<file path="src/rtl/cpu_control_sequencer.sv">
// cpu_control_sequencer
// Microcode sequencer for the 8-bit CPU. A 3-bit step counter walks each
// instruction through T0..T(NUM_STEPS-1). The control word is decoded
// combinationally from the current step, the opcode, the ALU flags and the
// halted bit, so each microstep lasts exactly one clock.
//
// Optional feature: define STEP_SKIP_EN to return to T0 right after the last
// non-empty step of each instruction instead of always running NUM_STEPS steps.
//
// Ports:
//   CLK    - system clock, rising edge
//   CLR_n  - asynchronous active-low reset; also forces all outputs inactive
//   OPCODE - instruction register upper nibble
//   CF, ZF - registered carry / zero flags from the ALU flag register
//   CTRL   - active-high control word:
//            0 CE, 1 CO, 2 J, 3 MI, 4 RI, 5 RO, 6 II, 7 IO,
//            8 AI, 9 AO, 10 BI, 11 SU, 12 OI, 13 HLT
//   EO_n   - active-low ALU output enable
//   FI_n   - active-low flag register load
//   STEP   - current microstep, for debug LEDs
module cpu_control_sequencer #(
  parameter int NUM_STEPS = 5,
  parameter int OPCODE_W  = 4
) (
  input  logic                CLK,
  input  logic                CLR_n,
  input  logic [OPCODE_W-1:0] OPCODE,
  input  logic                CF,
  input  logic                ZF,
  output logic [13:0]         CTRL,
  output logic                EO_n,
  output logic                FI_n,
  output logic [2:0]          STEP
);

  typedef enum logic [2:0] {T0, T1, T2, T3, T4, T5, T6, T7} step_e;

  localparam int CE  = 0;
  localparam int CO  = 1;
  localparam int J   = 2;
  localparam int MI  = 3;
  localparam int RI  = 4;
  localparam int RO  = 5;
  localparam int II  = 6;
  localparam int IO  = 7;
  localparam int AI  = 8;
  localparam int AO  = 9;
  localparam int BI  = 10;
  localparam int SU  = 11;
  localparam int OI  = 12;
  localparam int HLT = 13;

  localparam logic [OPCODE_W-1:0] OP_LDA = OPCODE_W'(4'b0001);
  localparam logic [OPCODE_W-1:0] OP_ADD = OPCODE_W'(4'b0010);
  localparam logic [OPCODE_W-1:0] OP_SUB = OPCODE_W'(4'b0011);
  localparam logic [OPCODE_W-1:0] OP_STA = OPCODE_W'(4'b0100);
  localparam logic [OPCODE_W-1:0] OP_LDI = OPCODE_W'(4'b0101);
  localparam logic [OPCODE_W-1:0] OP_JMP = OPCODE_W'(4'b0110);
  localparam logic [OPCODE_W-1:0] OP_JC  = OPCODE_W'(4'b0111);
  localparam logic [OPCODE_W-1:0] OP_JZ  = OPCODE_W'(4'b1000);
  localparam logic [OPCODE_W-1:0] OP_OUT = OPCODE_W'(4'b1110);
  localparam logic [OPCODE_W-1:0] OP_HLT = OPCODE_W'(4'b1111);

  localparam step_e LAST_STEP = step_e'(3'(NUM_STEPS - 1));

  step_e       step_q, step_d;
  logic        halted_q, halted_d;
  step_e       end_step;
  logic [13:0] ctrl_raw;
  logic        eo_n_raw;
  logic        fi_n_raw;

  always_ff @(posedge CLK or negedge CLR_n) begin
    if (!CLR_n) begin
      step_q   <= T0;
      halted_q <= 1'b0;
    end else begin
      step_q   <= step_d;
      halted_q <= halted_d;
    end
  end

`ifdef STEP_SKIP_EN
  // Last non-empty step of each instruction; unknown codes behave as NOP.
  // HLT never reaches its end step because it freezes at T2.
  always_comb begin
    end_step = T1;
    case (OPCODE)
      OP_LDA, OP_STA:                         end_step = T3;
      OP_ADD, OP_SUB:                         end_step = T4;
      OP_LDI, OP_JMP, OP_OUT, OP_JC, OP_JZ,
      OP_HLT:                                 end_step = T2;
      default:                                end_step = T1;
    endcase
  end
`else
  assign end_step = LAST_STEP;
`endif

  // The HLT instruction sets halted at the edge ending its T2, leaving the
  // counter parked at T2 until CLR_n clears it.
  always_comb begin
    step_d   = step_q;
    halted_d = halted_q;
    if (!halted_q) begin
      if (step_q == T2 && OPCODE == OP_HLT) begin
        halted_d = 1'b1;
      end else if (step_q == end_step) begin
        step_d = T0;
      end else begin
        step_d = step_e'(step_q + 3'd1);
      end
    end
  end

  // Control word decode. Flags for JC/JZ are used live during T2 so the
  // decode follows whatever the flag register presents this cycle.
  always_comb begin
    ctrl_raw = '0;
    eo_n_raw = 1'b1;
    fi_n_raw = 1'b1;
    if (halted_q) begin
      ctrl_raw[HLT] = 1'b1;
    end else begin
      case (step_q)
        T0: begin
          ctrl_raw[CO] = 1'b1;
          ctrl_raw[MI] = 1'b1;
        end
        T1: begin
          ctrl_raw[RO] = 1'b1;
          ctrl_raw[II] = 1'b1;
          ctrl_raw[CE] = 1'b1;
        end
        T2: begin
          case (OPCODE)
            OP_LDA, OP_ADD, OP_SUB, OP_STA: begin
              ctrl_raw[IO] = 1'b1;
              ctrl_raw[MI] = 1'b1;
            end
            OP_LDI: begin
              ctrl_raw[IO] = 1'b1;
              ctrl_raw[AI] = 1'b1;
            end
            OP_JMP: begin
              ctrl_raw[IO] = 1'b1;
              ctrl_raw[J]  = 1'b1;
            end
            OP_JC: begin
              ctrl_raw[IO] = CF;
              ctrl_raw[J]  = CF;
            end
            OP_JZ: begin
              ctrl_raw[IO] = ZF;
              ctrl_raw[J]  = ZF;
            end
            OP_OUT: begin
              ctrl_raw[AO] = 1'b1;
              ctrl_raw[OI] = 1'b1;
            end
            OP_HLT: ctrl_raw[HLT] = 1'b1;
            default: ctrl_raw = '0;
          endcase
        end
        T3: begin
          case (OPCODE)
            OP_LDA: begin
              ctrl_raw[RO] = 1'b1;
              ctrl_raw[AI] = 1'b1;
            end
            OP_ADD, OP_SUB: begin
              ctrl_raw[RO] = 1'b1;
              ctrl_raw[BI] = 1'b1;
            end
            OP_STA: begin
              ctrl_raw[AO] = 1'b1;
              ctrl_raw[RI] = 1'b1;
            end
            default: ctrl_raw = '0;
          endcase
        end
        T4: begin
          if (OPCODE == OP_ADD || OPCODE == OP_SUB) begin
            ctrl_raw[AI] = 1'b1;
            ctrl_raw[SU] = (OPCODE == OP_SUB);
            eo_n_raw     = 1'b0;
            fi_n_raw     = 1'b0;
          end
        end
        default: ctrl_raw = '0;
      endcase
    end
  end

  // Reset gates the decode directly so the bus goes quiet without a clock.
  assign CTRL = CLR_n ? ctrl_raw : 14'd0;
  assign EO_n = CLR_n ? eo_n_raw : 1'b1;
  assign FI_n = CLR_n ? fi_n_raw : 1'b1;
  assign STEP = step_q;

endmodule

</file>
<file path="config.mk">
export PLATFORM = ihp-sg13g2
export DESIGN_NAME = cpu_control_sequencer
export DESIGN_NICKNAME = d
export VERILOG_FILES = /design/src/rtl/cpu_control_sequencer.sv
export SDC_FILE = /design/constraint.sdc
export NUM_CORES = 1
export LEC_CHECK = 0
export BUFFER_PORTS_ARGS = -buffer_cell sg13g2_buf_2
export CORE_AREA = 20 20 83 86
export DETAILED_ROUTE_END_ITERATION = 6
export DIE_AREA = 0 0 103 106
export HOLD_SLACK_MARGIN = 0.15
export PLACE_DENSITY_LB_ADDON = 0.2
export SLEW_MARGIN = 20
export SYNTH_ARGS = -nofsm -noshare
export SYNTH_HDL_FRONTEND = slang
export SYNTH_SLANG_ARGS = --single-unit
</file>
<file path="constraint.sdc">
create_clock -name CLK -period 1.2 [get_ports CLK]
set_clock_uncertainty 0.05 [all_clocks]
set_input_delay 0.06 -clock CLK [delete_from_list [all_inputs] [get_ports CLK]]
set_output_delay 0.06 -clock CLK [all_outputs]
set_load 0.01 [all_outputs]
</file>
<file path="ihp-sg13g2_excerpts/config.mk">
# From ihp-sg13g2/config.mk (excerpt)
# The design's config.mk overrides what is set with ?=.
export DONT_USE_CELLS += \
sg13g2_lgcp_1 \
sg13g2_sighold \
sg13g2_slgcp_1 \
sg13g2_dfrbp_2
export MIN_ROUTING_LAYER    ?= Metal2
export MAX_ROUTING_LAYER    ?= Metal5
</file>
<file path="ihp-sg13g2_excerpts/tech.lef">
# From ihp-sg13g2/lef/sg13g2_tech.lef (excerpt)
LAYER Metal1
  TYPE ROUTING ;
  DIRECTION HORIZONTAL ;
  PITCH 0.42 ;
  WIDTH 0.16 ;
END Metal1
LAYER Metal2
  TYPE ROUTING ;
  DIRECTION VERTICAL ;
  PITCH 0.48 ;
  WIDTH 0.20 ;
END Metal2
LAYER Metal3
  TYPE ROUTING ;
  DIRECTION HORIZONTAL ;
  PITCH 0.42 ;
  WIDTH 0.20 ;
END Metal3
LAYER Metal4
  TYPE ROUTING ;
  DIRECTION VERTICAL ;
  PITCH 0.48 ;
  WIDTH 0.20 ;
END Metal4
LAYER Metal5
  TYPE ROUTING ;
  DIRECTION HORIZONTAL ;
  PITCH 0.42 ;
  WIDTH 0.20 ;
END Metal5
# From ihp-sg13g2/lef/sg13g2_stdcell.lef (excerpt)
SITE CoreSite
  CLASS CORE ;
  SIZE 0.48 BY 3.78 ;
END CoreSite
</file>
<file path="ihp-sg13g2_excerpts/setRC.tcl">
# From ihp-sg13g2/setRC.tcl (excerpt)
# kohm/um and pF/um, for estimates until the routed wires are extracted.
set_layer_rc -layer Metal2 -resistance 2.53519E-03 -capacitance 1.69121E-04
set_layer_rc -layer Metal3 -resistance 1.54329E-03 -capacitance 1.82832E-04
set_layer_rc -layer Metal4 -resistance 6.31424E-04 -capacitance 1.66454E-04
set_layer_rc -layer Metal5 -resistance 6.84051E-04 -capacitance 8.57431E-05
set_wire_rc -signal -resistance 2.07259E-03 -capacitance 1.73072E-04
set_wire_rc -clock -resistance 2.48603E-03 -capacitance 1.44812E-04
</file>
<file path="ihp-sg13g2_excerpts/cells.lib">
/* An excerpt, not the whole library; the values are those that the flow read. Cells: for some kinds
   of gate, the type with the most total area after synthesis of run 1. It also covers part of the
   worst setup path after synthesis of run 1. Delay tables are given for some arcs of that path. Of
   an arc's conditions, only those that set its delay on the path are kept. The other tables are
   samples, cut to their first index points. Everything else is left out. */
/* ihp-sg13g2/lib/sg13g2_stdcell_typ_1p20V_25C.lib */
library (sg13g2_stdcell_typ_1p20V_25C) {
  delay_model : table_lookup;
  capacitive_load_unit (1,pf);
  leakage_power_unit : "1pW";
  time_unit : "1ns";
  voltage_unit : "1V";
  nom_temperature : 25;
  nom_voltage : 1.2;
  operating_conditions (sg13g2_stdcell_typ_1p20V_25C) {
    process : 1;
    temperature : 25;
    voltage : 1.2;
  }
  power_lut_template (POWER_7x7ds1) {
    variable_1 : input_transition_time;
    variable_2 : total_output_net_capacitance;
  }
  lu_table_template (TIMING_DELAY_7x7ds1) {
    variable_1 : input_net_transition;
    variable_2 : total_output_net_capacitance;
  }
  power_lut_template (passive_POWER_7x1ds1) {
    variable_1 : input_transition_time;
  }
  cell (sg13g2_a21oi_1) {
    area : 9.072;
    cell_leakage_power : 114.477;
    pin (Y) {
      direction : "output";
      function : "!((A1*A2)+B1)";
    }
    pin (A1) {
      direction : "input";
      capacitance : 0.00301392;
      rise_capacitance : 0.00298592;
      fall_capacitance : 0.00304192;
    }
    pin (A2) {
      direction : "input";
      capacitance : 0.00304949;
      rise_capacitance : 0.00309582;
      fall_capacitance : 0.00300316;
    }
    pin (B1) {
      direction : "input";
      capacitance : 0.00287829;
      rise_capacitance : 0.0029488;
      fall_capacitance : 0.00280779;
    }
  }
  cell (sg13g2_a21oi_2) {
    area : 14.5152;
    pin (Y) {
      direction : "output";
      function : "!((A1*A2)+B1)";
      timing () {
        related_pin : "B1";
        timing_sense : negative_unate;
        timing_type : combinational;
        when : "(A1 * !A2)";
        cell_rise (TIMING_DELAY_7x7ds1) {
          index_1 ("0.0186, 0.0966, 0.174, 0.3294, 0.6408, 1.263, 2.5074");
          index_2 ("0.001, 0.0468, 0.078, 0.1296, 0.216, 0.36, 0.6");
          values ( \
            "0.0401992, 0.177198, 0.267732, 0.416975, 0.666553, 1.08196, 1.77466", \
            "0.0660543, 0.212434, 0.303201, 0.452871, 0.702881, 1.11871, 1.81278", \
            "0.0811689, 0.246335, 0.338157, 0.487712, 0.737717, 1.15453, 1.84717", \
            "0.101726, 0.305888, 0.406276, 0.560024, 0.810386, 1.22611, 1.91903", \
            "0.129708, 0.396979, 0.519972, 0.694218, 0.957056, 1.37613, 2.06865", \
            "0.166471, 0.522301, 0.680492, 0.899651, 1.20706, 1.66057, 2.36242", \
            "0.214104, 0.6855, 0.900527, 1.18816, 1.58371, 2.13, 2.91472" \
          );
        }
      }
    }
    pin (A1) {
      direction : "input";
      capacitance : 0.00581304;
      rise_capacitance : 0.00575811;
      fall_capacitance : 0.00586796;
    }
    pin (A2) {
      direction : "input";
      capacitance : 0.00608028;
      rise_capacitance : 0.00617136;
      fall_capacitance : 0.0059892;
    }
    pin (B1) {
      direction : "input";
      capacitance : 0.00564011;
      rise_capacitance : 0.00578165;
      fall_capacitance : 0.00549856;
    }
  }
  cell (sg13g2_buf_4) {
    area : 14.5152;
    pin (X) {
      direction : "output";
      function : "A";
      timing () {
        related_pin : "A";
        timing_sense : positive_unate;
        timing_type : combinational;
        cell_fall (TIMING_DELAY_7x7ds1) {
          index_1 ("0.0186, 0.0966, 0.174, 0.3294, 0.6408, 1.263, 2.5074");
          index_2 ("0.001, 0.0936, 0.156, 0.2592, 0.432, 0.72, 1.2");
          values ( \
            "0.0624446, 0.126646, 0.162059, 0.219971, 0.3164, 0.47678, 0.744084", \
            "0.0998451, 0.165055, 0.200625, 0.258456, 0.354944, 0.515315, 0.782426", \
            "0.124525, 0.191821, 0.227359, 0.285247, 0.381483, 0.541902, 0.809068", \
            "0.159644, 0.231784, 0.267445, 0.325087, 0.421314, 0.581694, 0.848629", \
            "0.206049, 0.287523, 0.324136, 0.381138, 0.476863, 0.636349, 0.903047", \
            "0.260422, 0.356317, 0.393672, 0.451581, 0.546171, 0.704788, 0.970741", \
            "0.316414, 0.433542, 0.476436, 0.536923, 0.632485, 0.792146, 1.05667" \
          );
        }
      }
    }
    pin (A) {
      direction : "input";
      capacitance : 0.00370215;
      rise_capacitance : 0.0038592;
      fall_capacitance : 0.00354511;
    }
  }
  cell (sg13g2_dfrbpq_1) {
    area : 48.9888;
    cell_leakage_power : 510.516;
    pin (Q) {
      direction : "output";
      function : "IQ";
    }
    pin (CLK) {
      direction : "input";
      capacitance : 0.00276968;
      rise_capacitance : 0.00296935;
      fall_capacitance : 0.00253673;
      internal_power () {
        rise_power (passive_POWER_7x1ds1) {
          index_1 ("0.0186, 0.0966");
          values ( \
            "0.0110468, 0.0106605" \
          );
        }
      }
    }
    pin (D) {
      direction : "input";
      capacitance : 0.00141962;
      rise_capacitance : 0.00140953;
      fall_capacitance : 0.00142972;
    }
    pin (RESET_B) {
      direction : "input";
      capacitance : 0.00508666;
      rise_capacitance : 0.00509659;
      fall_capacitance : 0.00507838;
    }
    ff (IQ,IQN) {
      clear : "RESET_B'";
      clocked_on : "CLK";
      next_state : "D";
    }
  }
  cell (sg13g2_nand2_1) {
    area : 7.2576;
    cell_leakage_power : 81.2456;
    pin (Y) {
      direction : "output";
      function : "!(A*B)";
      internal_power () {
        related_pin : "B";
        rise_power (POWER_7x7ds1) {
          index_1 ("0.0186, 0.0966, 0.174");
          index_2 ("0.001, 0.0234");
          values ( \
            "0.00191815, 0.00206323", \
            "0.00176814, 0.00192937", \
            "0.00188254, 0.00186873" \
          );
        }
      }
    }
    pin (A) {
      direction : "input";
      capacitance : 0.00288593;
      rise_capacitance : 0.00292764;
      fall_capacitance : 0.00284422;
    }
    pin (B) {
      direction : "input";
      capacitance : 0.00297812;
      rise_capacitance : 0.00309603;
      fall_capacitance : 0.0028602;
    }
  }
  cell (sg13g2_nor2_1) {
    area : 7.2576;
    cell_leakage_power : 82.9235;
    pin (Y) {
      direction : "output";
      function : "!(A+B)";
    }
    pin (A) {
      direction : "input";
      capacitance : 0.00304068;
      rise_capacitance : 0.00301218;
      fall_capacitance : 0.00306918;
    }
    pin (B) {
      direction : "input";
      capacitance : 0.00291906;
      rise_capacitance : 0.00299277;
      fall_capacitance : 0.00284534;
    }
  }
  cell (sg13g2_or2_1) {
    area : 9.072;
    pin (X) {
      direction : "output";
      function : "(A+B)";
      timing () {
        related_pin : "A";
        timing_sense : positive_unate;
        timing_type : combinational;
        cell_fall (TIMING_DELAY_7x7ds1) {
          index_1 ("0.0186, 0.0966, 0.174, 0.3294, 0.6408, 1.263, 2.5074");
          index_2 ("0.001, 0.0234, 0.039, 0.0648, 0.108, 0.18, 0.3");
          values ( \
            "0.0927283, 0.157376, 0.193404, 0.251186, 0.347438, 0.507274, 0.773598", \
            "0.122088, 0.187558, 0.223618, 0.281505, 0.377676, 0.537585, 0.803749", \
            "0.142595, 0.209748, 0.246085, 0.304107, 0.400403, 0.56034, 0.826462", \
            "0.172335, 0.242905, 0.279786, 0.338107, 0.434607, 0.594686, 0.861024", \
            "0.213307, 0.291009, 0.328787, 0.387454, 0.484162, 0.64445, 0.910705", \
            "0.26711, 0.357022, 0.396859, 0.456482, 0.553222, 0.713341, 0.979829", \
            "0.336375, 0.446058, 0.490839, 0.553883, 0.653295, 0.813734, 1.08136" \
          );
        }
      }
    }
    pin (A) {
      direction : "input";
      capacitance : 0.00246875;
      rise_capacitance : 0.0024593;
      fall_capacitance : 0.00247819;
    }
    pin (B) {
      direction : "input";
      capacitance : 0.00229712;
      rise_capacitance : 0.00234896;
      fall_capacitance : 0.00224527;
    }
  }
}
</file>
======== Cells and area after synthesis of run 1, for the excerpt's cell types ========
cells by type
  cell                           number  area (µm²)
  dfrbpq_1                       4       196.0
  nand2_1                        11      79.8
  nor2_1                         8       58.1
  a21oi_1                        4       36.3
  a21oi_2                        1       14.5
  buf_4                          1       14.5
  or2_1                          1       9.1
  types not in the excerpt (20)  41      420.9
  all cells                      71      829.1

======== Worst setup path after synthesis of run 1, arc by arc ========
No wires, ideal clock.
start of the path
  path type ............................... register to output
  clock arrival at the launching flip-flop .. 0.0000 ns
arc by arc
  cell      arc       edges         input transition (ns)  fanout  output load (pF)  cell delay (ns)  output arrival (ns)
  dfrbpq_1  CLK -> Q  rise -> fall  0.0000                 9       0.0316            0.2184           0.2184
  nand2b_2  A_N -> Y  fall -> fall  0.1032                 2       0.0055            0.1349           0.3533
  or2_1     A -> X    fall -> fall  0.0342                 1       0.0036            0.1060           0.4593
  buf_4     A -> X    fall -> fall  0.0302                 6       0.0171            0.0792           0.5384
  or4_1     B -> X    fall -> fall  0.0285                 1       0.0055            0.2021           0.7406
  a21oi_2   B1 -> Y   fall -> rise  0.0501                 1       0.0100            0.0783           0.8189
end of the path
  data arrival time ....................... 0.8189 ns
  required time ........................... 1.0900 ns
  path slack .............................. 0.2711 ns

==> run metrics, run 1 <==
Detailed Routing Iterations Pass 1=4; FF-to-FF setup slack=0.42 ns; Post-Place Worst Slack=0.230 ns; CP Data Arrival Time=1.01 ns; final antenna-violating net count=0; num rows=16; Worst Hold Path EP=halted_q; VDD IR max=2.22 mV; RSZ-0062 raised after global routing=false; Main synth FF type=dfrbpq_1; f_max=0.894 GHz; core box area=0.00377 mm^2; first-pass GRT wire length=3650 um; Setup TNS=0 ns; Post-route DRC=0; Ys Warns=1; kind of critical path=flip-flop to output pin; Die Height=106 um; final hold viol count=0; synthesized flop and latch total=4; Finish-stage setup viols=0; fin crit share=93.3%; Post CTS Setup Buffer Count=0; I/O pin total=27; antenna cells=0; worst path cell trace=nand2b_2 > or2_1 > or4_1 > a21oi_2 > buf_2; register area share after synthesis=23.6%; I/O Buffers=26; worst hold path depth=5; max-cap violations=0; H-tree levels=1; Slew @ Worst Pin=0.154 ns; vias=541; WL/cell=22.3 um; Total Routing Usage GR=3.06%; Mapped Nets=79; Synth top area share=23.6%; cell taking the most area after synthesis=dfrbpq_1; Slew HR=93.9%; total CTS buffers=3; Synth top cells by count=nand2_1 (11), nor2_1 (8), inv_1 (5); CTS Buffer Depth=2; Iter 0 DRT Violations=23; max-fanout violation count=0; dpl hpwl=1860 um; fin crit period=1.12 ns; vias in the first global route=618; Top delay family on crit path=simple AND/OR/NAND/NOR gates; Vias/cell=5.41; Mapped Cells=71; die area=0.0109 mm^2; critical path's largest stage delay=0.23 ns; Distinct cells, synth=27; Skew-Pair Late Insertion Delay=0.13 ns; setup slack after layout=0.0809 ns; CP Data Required Time=1.09 ns; Worst setup SP type=flip-flop; Synth area leaders=dfrbpq_1 (24%), nand2_1 (9.6%), nor2_1 (7.0%), nor4_1 (5.3%), a21oi_1 (4.4%); CTS clk-pin slew, worst paths=0.03 ns; most frequent cell after synthesis=nand2_1; hold crit path type=input pin to flip-flop; initial antenna violation count=0; die width=103 um; clock root cell=buf_2; CTS tree=done; status=complete, no violations; Cell Area, Synth=829 um^2; Hold Path Origin=OPCODE[0]; Bufs and invs on worst path=1; filler instances=270; CP max FO=6; cell depth of the worst flop-to-flop path=4; share of cells above drive strength 1=34.0%; synth-to-layout area growth=29.8%; fin nets=110; pin count of the biggest net entering global routing=9; Routed WL=2230 um; max-slew violations=0; Setup crit end kind=output pin; slowest stage cell, crit path=or4_1; PD cells=267 mW/mm^2; Syn Area/Cell=11.7 um^2; WHS=0.203 ns; RR Startpoint=STEP[1]; n_taps=0; total gr overflow=0; Overall Power=0.287 mW; initial core utilization=22.0%; leakage=171 nW; Clock Sinks=4; routability cong.=0.507; reg2reg end=halted_q
==> cells in the final DEF, fill, tap and decap left out, types with 2 or more instances in the layout <==
master	count
a21oi_1	4
buf_1	4
buf_2	29
dfrbpq_1	4
inv_1	5
nand2_1	11
nand2b_1	2
nand2b_2	2
nand3_1	2
nor2_1	8
nor2b_1	4
nor3_1	4
nor4_1	4
o21ai_1	4
or4_1	2
==> state kept, by name, summed over array words and instances, names as in the netlist <==
name      flops
STEP          3
halted_q      1
==> layer usage <==
| metal | track usage (%) | vias up | wire length, um |
|---|---|---|---|
| Metal5 | 0 | - | 0 |
| Metal4 | 0 | 0 | 16 |
| Metal3 | 5.13 | 6 | 1030 |
| Metal2 | 7.45 | 237 | 1180 |
| Metal1 | - | 298 | - |
==> metrics by stage <==
step,instances,instance area [um^2],utilization (%)
4_1_cts,100,1080,28.5
6_report,100,1080,28.5
5_1_grt,100,1080,28.5
2_1_floorplan,71,829,-
3_3_place_gp,96,1030,27.4
3_5_place_dp,96,1030,27.4
==> cell families (layout without fill, tap and decap cells) <==
family	Yosys count	in the layout	synth area share [%]
and+or+nand+nor	44	44	48.8
AOI/OAI and AO/OA	11	11	13.3
buffers and inverters	10	39	10.7
DFF	4	4	23.6
xor gates and xnor gates	2	2	3.50
==> worst max path at each step <==
stage / depth (start not counted) / start / endpoint / slack [ns]
floorplan: 5 / STEP[2] / CTRL[7] / 0.27
global placement: 5 / halted_q / CTRL[7] / 0.25
detailed placement: 5 / halted_q / CTRL[7] / 0.23
CTS: 5 / halted_q / CTRL[7] / 0.08
global route: 5 / halted_q / CTRL[7] / 0.0005
finish: 5 / halted_q / CTRL[7] / 0.08
==> final cells by class <==
class                   instances  area [um^2]  area share [%]
multi-input cells              57          544            50.6
repair buffers                 31          281            26.1
flip-flops and latches          4          196            18.2
clock buffers                   3         27.2            2.53
inverters                       5         27.2            2.53
==> worst register-to-register path, stage by stage, from the launching register on <==
cell      delay [ns]
dfrbpq_1        0.22
nand2b_2        0.07
nor3_1          0.16
nand2_1         0.11
nand2_1         0.05
==> where the power goes <==
part | total [mW] | switching, mW | internal, mW
Combinational | 0.0363 | 0.0202 | 0.0161
Clock | 0.0799 | 0.0311 | 0.0486
Sequential | 0.171 | 0 | 0.171
==> repair_timing <==
| item | in CTS | in global routing |
|---|---|---|
| hold endpoints to repair | 4 | 0 |
| resized for setup | 0 | 0 |
| hold buffers | 1 | 0 |
No activity file was read; power rests on OpenSTA's default activity.
==> run 2: changes to the inputs <==
--- a/config.mk
+++ b/config.mk
@@ -11,6 +11,7 @@
 export DIE_AREA = 0 0 103 106
 export HOLD_SLACK_MARGIN = 0.15
 export PLACE_DENSITY_LB_ADDON = 0.2
+export REMOVE_ABC_BUFFERS = 1
 export SLEW_MARGIN = 20
 export SYNTH_ARGS = -nofsm -noshare
 export SYNTH_HDL_FRONTEND = slang
==> run metrics, run 2 (synthesis results as in run 1) <==
status=complete, no violations; Int Pwr=0.235 mW (about the same); reg2reg end=STEP[2]; Clock Power Share=29.5% (+1.7 points); final antenna-violating net count=0 (unchanged); fin nets=109 (-0.91%); die width=103 um (unchanged); H-tree levels=1 (unchanged); PD cells=273 mW/mm^2 (+2.6%); Setup TNS=0 ns (unchanged); CP Launch Point=halted_q; max-cap violations=0 (unchanged); fin crit share=93.3% (about the same); Finish-stage setup viols=0 (unchanged); Vias/cell=5.47 (+1.2%); first-pass GRT wire length=3560 um (-2.4%); kind of critical path=flip-flop to output pin; CP Data Required Time=1.09 ns (about the same); RSZ-0062 raised after global routing=false; area of the multi-input gates=546 um^2 (+0.33%); worst hold path depth=5 (unchanged); max-slew violations=0 (unchanged); fin cells=99 (-1.0%); setup slack after layout=0.0808 ns (-0.000159 ns); CTS tree=done; DR WL Metal3=1120 um (+8.8%); leakage=171 nW (about the same); CTS Buffer Depth=2 (unchanged); vias in the first global route=569 (-7.9%); total gr overflow=0 (unchanged); Skew-Pair Late Insertion Delay=0.14 ns (about the same); cell depth of the worst flop-to-flop path=4 (unchanged); Comb power frac=12.4% (-0.3 points); I/O Buffers=26 (unchanged); pin count of the biggest net entering global routing=9 (unchanged); Post-route DRC=0 (unchanged); Total Routing Usage GR=3.07% (+0.0096 points); final hold viol count=0 (unchanged); Routed WL=2330 um (+4.8%); Post-Place Worst Slack=0.225 ns (-0.00564 ns); Die Height=106 um (unchanged); max-fanout violation count=0 (unchanged); Iter 0 DRT Violations=39 (+70%); Post CTS Setup Buffer Count=0 (unchanged); Slew @ Worst Pin=0.191 ns (+0.0369 ns); num rows=16 (unchanged); initial core utilization=22.0% (unchanged); fin crit period=1.12 ns (+0.000159 ns); max reg flops=3 (unchanged); Hold Path Origin=OPCODE[0]; storage element area=196 um^2 (unchanged); filler instances=277 (+2.6%); core box area=0.00377 mm^2 (unchanged); I/O pin total=27 (unchanged); Reg power frac=58.1% (-1.4 points); WL Metal4=35 um (+120%); CP max FO=6 (unchanged); most frequent cells in the layout=buf_2 (30), nand2_1 (11), nor2_1 (8); RR Startpoint=STEP[0]; CTS clk-pin slew, worst paths=0.03 ns (about the same); Setup crit end kind=output pin; Worst Hold Path EP=halted_q; die area=0.0109 mm^2 (unchanged); vias=542 (+0.18%); DRT Metal2 WL=1170 um (-0.34%); WL/cell=23.6 um (+5.8%); Clock Sinks=4 (unchanged); share of cells above drive strength 1=36.4% (+2.4 points); antenna cells=0 (unchanged); synth-to-layout area growth=29.3%; fin area=0.00107 mm^2 (-0.34%); clock root cell=buf_2; FF-to-FF setup slack=0.38 ns (-0.04 ns); DP Area=0.00103 mm^2 (-0.53%); Placed Cells=95 (-1.0%); initial antenna violation count=0 (unchanged); WHS=0.202 ns (-0.00128 ns); n_taps=0 (unchanged); most common cell after layout, fill and taps aside=buf_2; routability cong.=0.510 (+0.73%); Slew HR=92.4% (-1.5 points); f_max=0.893 GHz (about the same); Detailed Routing Iterations Pass 1=4 (unchanged); CP Data Arrival Time=1.01 ns (about the same); Worst setup SP type=flip-flop; Sw Share=19.6% (+1.8 points); Net Sw Power=0.0576 mW (+12%); dpl hpwl=1880 um (+1.1%); VDD IR max=3.08 mV (+39%); hold crit path type=input pin to flip-flop; total CTS buffers=3 (unchanged)
==> run 2: timing repair <==
item	in CTS	in global routing
hold endpoints to repair	4	0
setup endpoints to repair	0	1
gates resized for setup	0	1
hold buffers	1	0
==> run 2: per-layer routing <==
layer / part of all wire, % / GRT usage, % / vias to the layer above
Metal5: 0 / 0 / -
Metal4: 1.5 / 0 / 0
Metal1: - / - / 296
Metal2: 50 / 7.86 / 240
Metal3: 48 / 4.87 / 6
==> run 2: area by class of cell <==
cell class | count | area share [%]
sequential | 4 | 18.3
multi-input combinational | 57 | 50.9
clock buffer | 3 | 2.54
inverter | 5 | 2.54
timing repair buffer | 30 | 25.7
==> run 2: power groups by stage <==
stage                     Sequential (mW)  Combinational (mW)  Clock, mW
after floorplan                     0.172              0.0151          0
after global placement              0.172              0.0344          0
after detailed placement            0.172              0.0342          0
after CTS                           0.170              0.0364     0.0897
after global routing                0.170              0.0406     0.0954
final                               0.170              0.0363     0.0865
==> run 2: per-stage QoR <==
| step | power, mW | util, % |
|---|---|---|
| floorplan | 0.187 | - |
| global placement | 0.207 | 27.2 |
| detailed placement | 0.206 | 27.2 |
| CTS | 0.296 | 28.4 |
| global route | 0.306 | 28.4 |
| finish | 0.293 | 28.4 |
==> run 2: critical path, cell delays in order, from the launching register on <==
cell and delay [ns]:
dfrbpq_1 0.19, nand2b_2 0.14, or2_2 0.17, or4_1 0.22
a21oi_2 0.06, buf_2 0.09
==> run 2: worst max-delay path by stage <==
stage               endpoint
floorplan            CTRL[7]
global placement     CTRL[7]
detailed placement   CTRL[7]
finish               CTRL[7]
global route        CTRL[11]
CTS                  CTRL[7]
==> run 3: changes to the inputs <==
==> constraint.sdc (replaced) <==
create_clock -name CLK -period 1.4 [get_ports CLK]
set_clock_uncertainty 0.05 [all_clocks]
set_input_delay 0.07 -clock CLK [delete_from_list [all_inputs] [get_ports CLK]]
set_output_delay 0.07 -clock CLK [all_outputs]
set_load 0.01 [all_outputs]
==> run metrics, run 3 (synthesis results as in run 1) <==
status=complete, no violations; routability cong.=0.518 (+1.5%); Skew-Pair Late Insertion Delay=0.14 ns (about the same); max-cap violations=0 (unchanged); Layout Utilization=28.4% (-0.048 points); fin nets=109 (unchanged); H-tree levels=1 (unchanged); Total Routing Usage GR=3.04% (-0.029 points); clock root cell=buf_2; Finish-stage setup viols=0 (unchanged); Post CTS Setup Buffer Count=0 (unchanged); I/O pin total=27 (unchanged); RSZ-0062 raised after global routing=false; vias=536 (-1.1%); Detailed Routing Iterations Pass 1=4 (unchanged); CTS clk-pin slew, worst paths=0.03 ns (about the same); cell depth of the worst flop-to-flop path=4 (unchanged); total CTS buffers=3 (unchanged); most frequent cells in the layout=buf_2 (29), nand2_1 (11), nor2_1 (8); CTS Buffer Depth=2 (unchanged); f_max=0.761 GHz; initial core utilization=22.0% (unchanged); final antenna-violating net count=0 (unchanged); total gr overflow=0 (unchanged); Vias/cell=5.41 (-1.1%); Slew @ Worst Pin=0.160 ns (-0.0309 ns); WL Metal4=7 um (-80%); Crit path top cell by count=buf_2; Routed WL=2260 um (-3.3%); leakage=169 nW (-0.96%); PD cells=230 mW/mm^2 (-16%); Worst Hold Path EP=halted_q; Slew HR=93.6% (+1.2 points); n_taps=0 (unchanged); Post-route DRC=0 (unchanged); first-pass GRT wire length=3590 um (+0.59%); Die Height=106 um (unchanged); Setup TNS=0 ns (unchanged); synth-to-layout area growth=29.1%; FF-to-FF setup slack=0.55 ns (+0.17 ns); hold crit path type=input pin to flip-flop; die area=0.0109 mm^2 (unchanged); final hold viol count=0 (unchanged); initial antenna violation count=0 (unchanged); critical path's largest stage delay=0.34 ns (+0.12 ns); Iter 0 DRT Violations=16 (-59%); CP max FO=6 (unchanged); most common cell after layout, fill and taps aside=buf_2; kind of critical path=input pin to output pin; Clock Sinks=4 (unchanged); worst hold path depth=5 (unchanged); fin crit period=1.31 ns; fin crit share=93.9%; slowest stage cell, crit path=dlygate4sd3_1; RR Startpoint=STEP[1]; DRT Metal2 WL=1130 um (-3.8%); core box area=0.00377 mm^2 (unchanged); die width=103 um (unchanged); CP Data Required Time=1.28 ns (+0.19 ns); share of cells above drive strength 1=35.4% (-1.0 points); max reg flops=3 (unchanged); reg2reg end=STEP[0]; VDD IR max=4.22 mV (+37%); WL/cell=22.8 um (-3.3%); Setup crit end kind=output pin; vias in the first global route=550 (-3.3%); antenna cells=0 (unchanged); CTS tree=done; max-fanout violation count=0 (unchanged); I/O Buffers=26 (unchanged); Hold Path Origin=OPCODE[0]; Worst setup SP type=input pin; worst path cell trace=dlygate4sd3_1 > buf_2 > nand2b_2 > or2_2 > or4_1 > a21oi_2 > buf_2; CP Data Arrival Time=1.19 ns (+0.18 ns); top sig layer=Metal4; dpl hpwl=1890 um (+0.18%); DR WL Metal3=1120 um (-0.27%); pin count of the biggest net entering global routing=9 (unchanged); max-slew violations=0 (unchanged); num rows=16 (unchanged)
[run 3: changes by cell type in the layout (fill, tap and decap cells not counted)]
cell   delta
buf_1     +1
buf_2     -1
[run 3: layout make-up]
cell class,instances,area [um^2]
repair buffers,30,274
multi-input cells,57,546
clock buffers,3,27.2
fillers,286,2700
inverters,5,27.2
flip-flops and latches,4,196
[run 3: worst max path at each step]
| stage | startpoint | endpoint | slack, ns | cells past startpoint |
|---|---|---|---|---|
| after global routing | CLR_n | CTRL[7] | 0.01 | 7 |
| after detailed placement | halted_q | CTRL[7] | 0.38 | 5 |
| final | CLR_n | CTRL[7] | 0.09 | 7 |
| after floorplan | STEP[2] | CTRL[7] | 0.48 | 4 |
| after global placement | halted_q | CTRL[7] | 0.37 | 5 |
| after CTS | CLR_n | CTRL[7] | 0.06 | 7 |
[run 3: report_power, final]
part	total (mW)	internal, mW	switching, mW
clock	0.0695	0.0417	0.0276
sequential	0.146	0.146	0
combinational	0.0309	0.0138	0.0171
[run 3: worst max-delay path, delay by kind of cell]
kind            cells  cell delay [ns]
buf+inv             3             0.55
simple gates        3             0.51
compound gates      1             0.06
[run 3: through the flow]
stage / total power [mW] / setup WS, ns / std cells / cell area [um^2] / hold slack (ns)
floorplan: 0.161 / 0.479 / 66 / 767 / 0.117
global placement: 0.177 / 0.369 / 95 / 1030 / 0.245
detailed placement: 0.177 / 0.382 / 95 / 1030 / 0.251
CTS: 0.249 / 0.0648 / 99 / 1070 / 0.200
global route: 0.257 / 0.0117 / 99 / 1070 / 0.244
finish: 0.247 / 0.0852 / 99 / 1070 / 0.208
[run 3: metal layers]
layer	GRT usage [%]	up-vias
Metal1	-	295
Metal2	7.17	239
Metal3	5.27	2
Metal4	0	0
Metal5	0	-
[run 3: repair_timing]
| action | in CTS | in global routing |
|---|---|---|
| setup endpoints to repair | 0 | 1 |
| hold buffers | 1 | 0 |
| resized for setup | 0 | 1 |
| endpoints found under the hold margin | 4 | 0 |
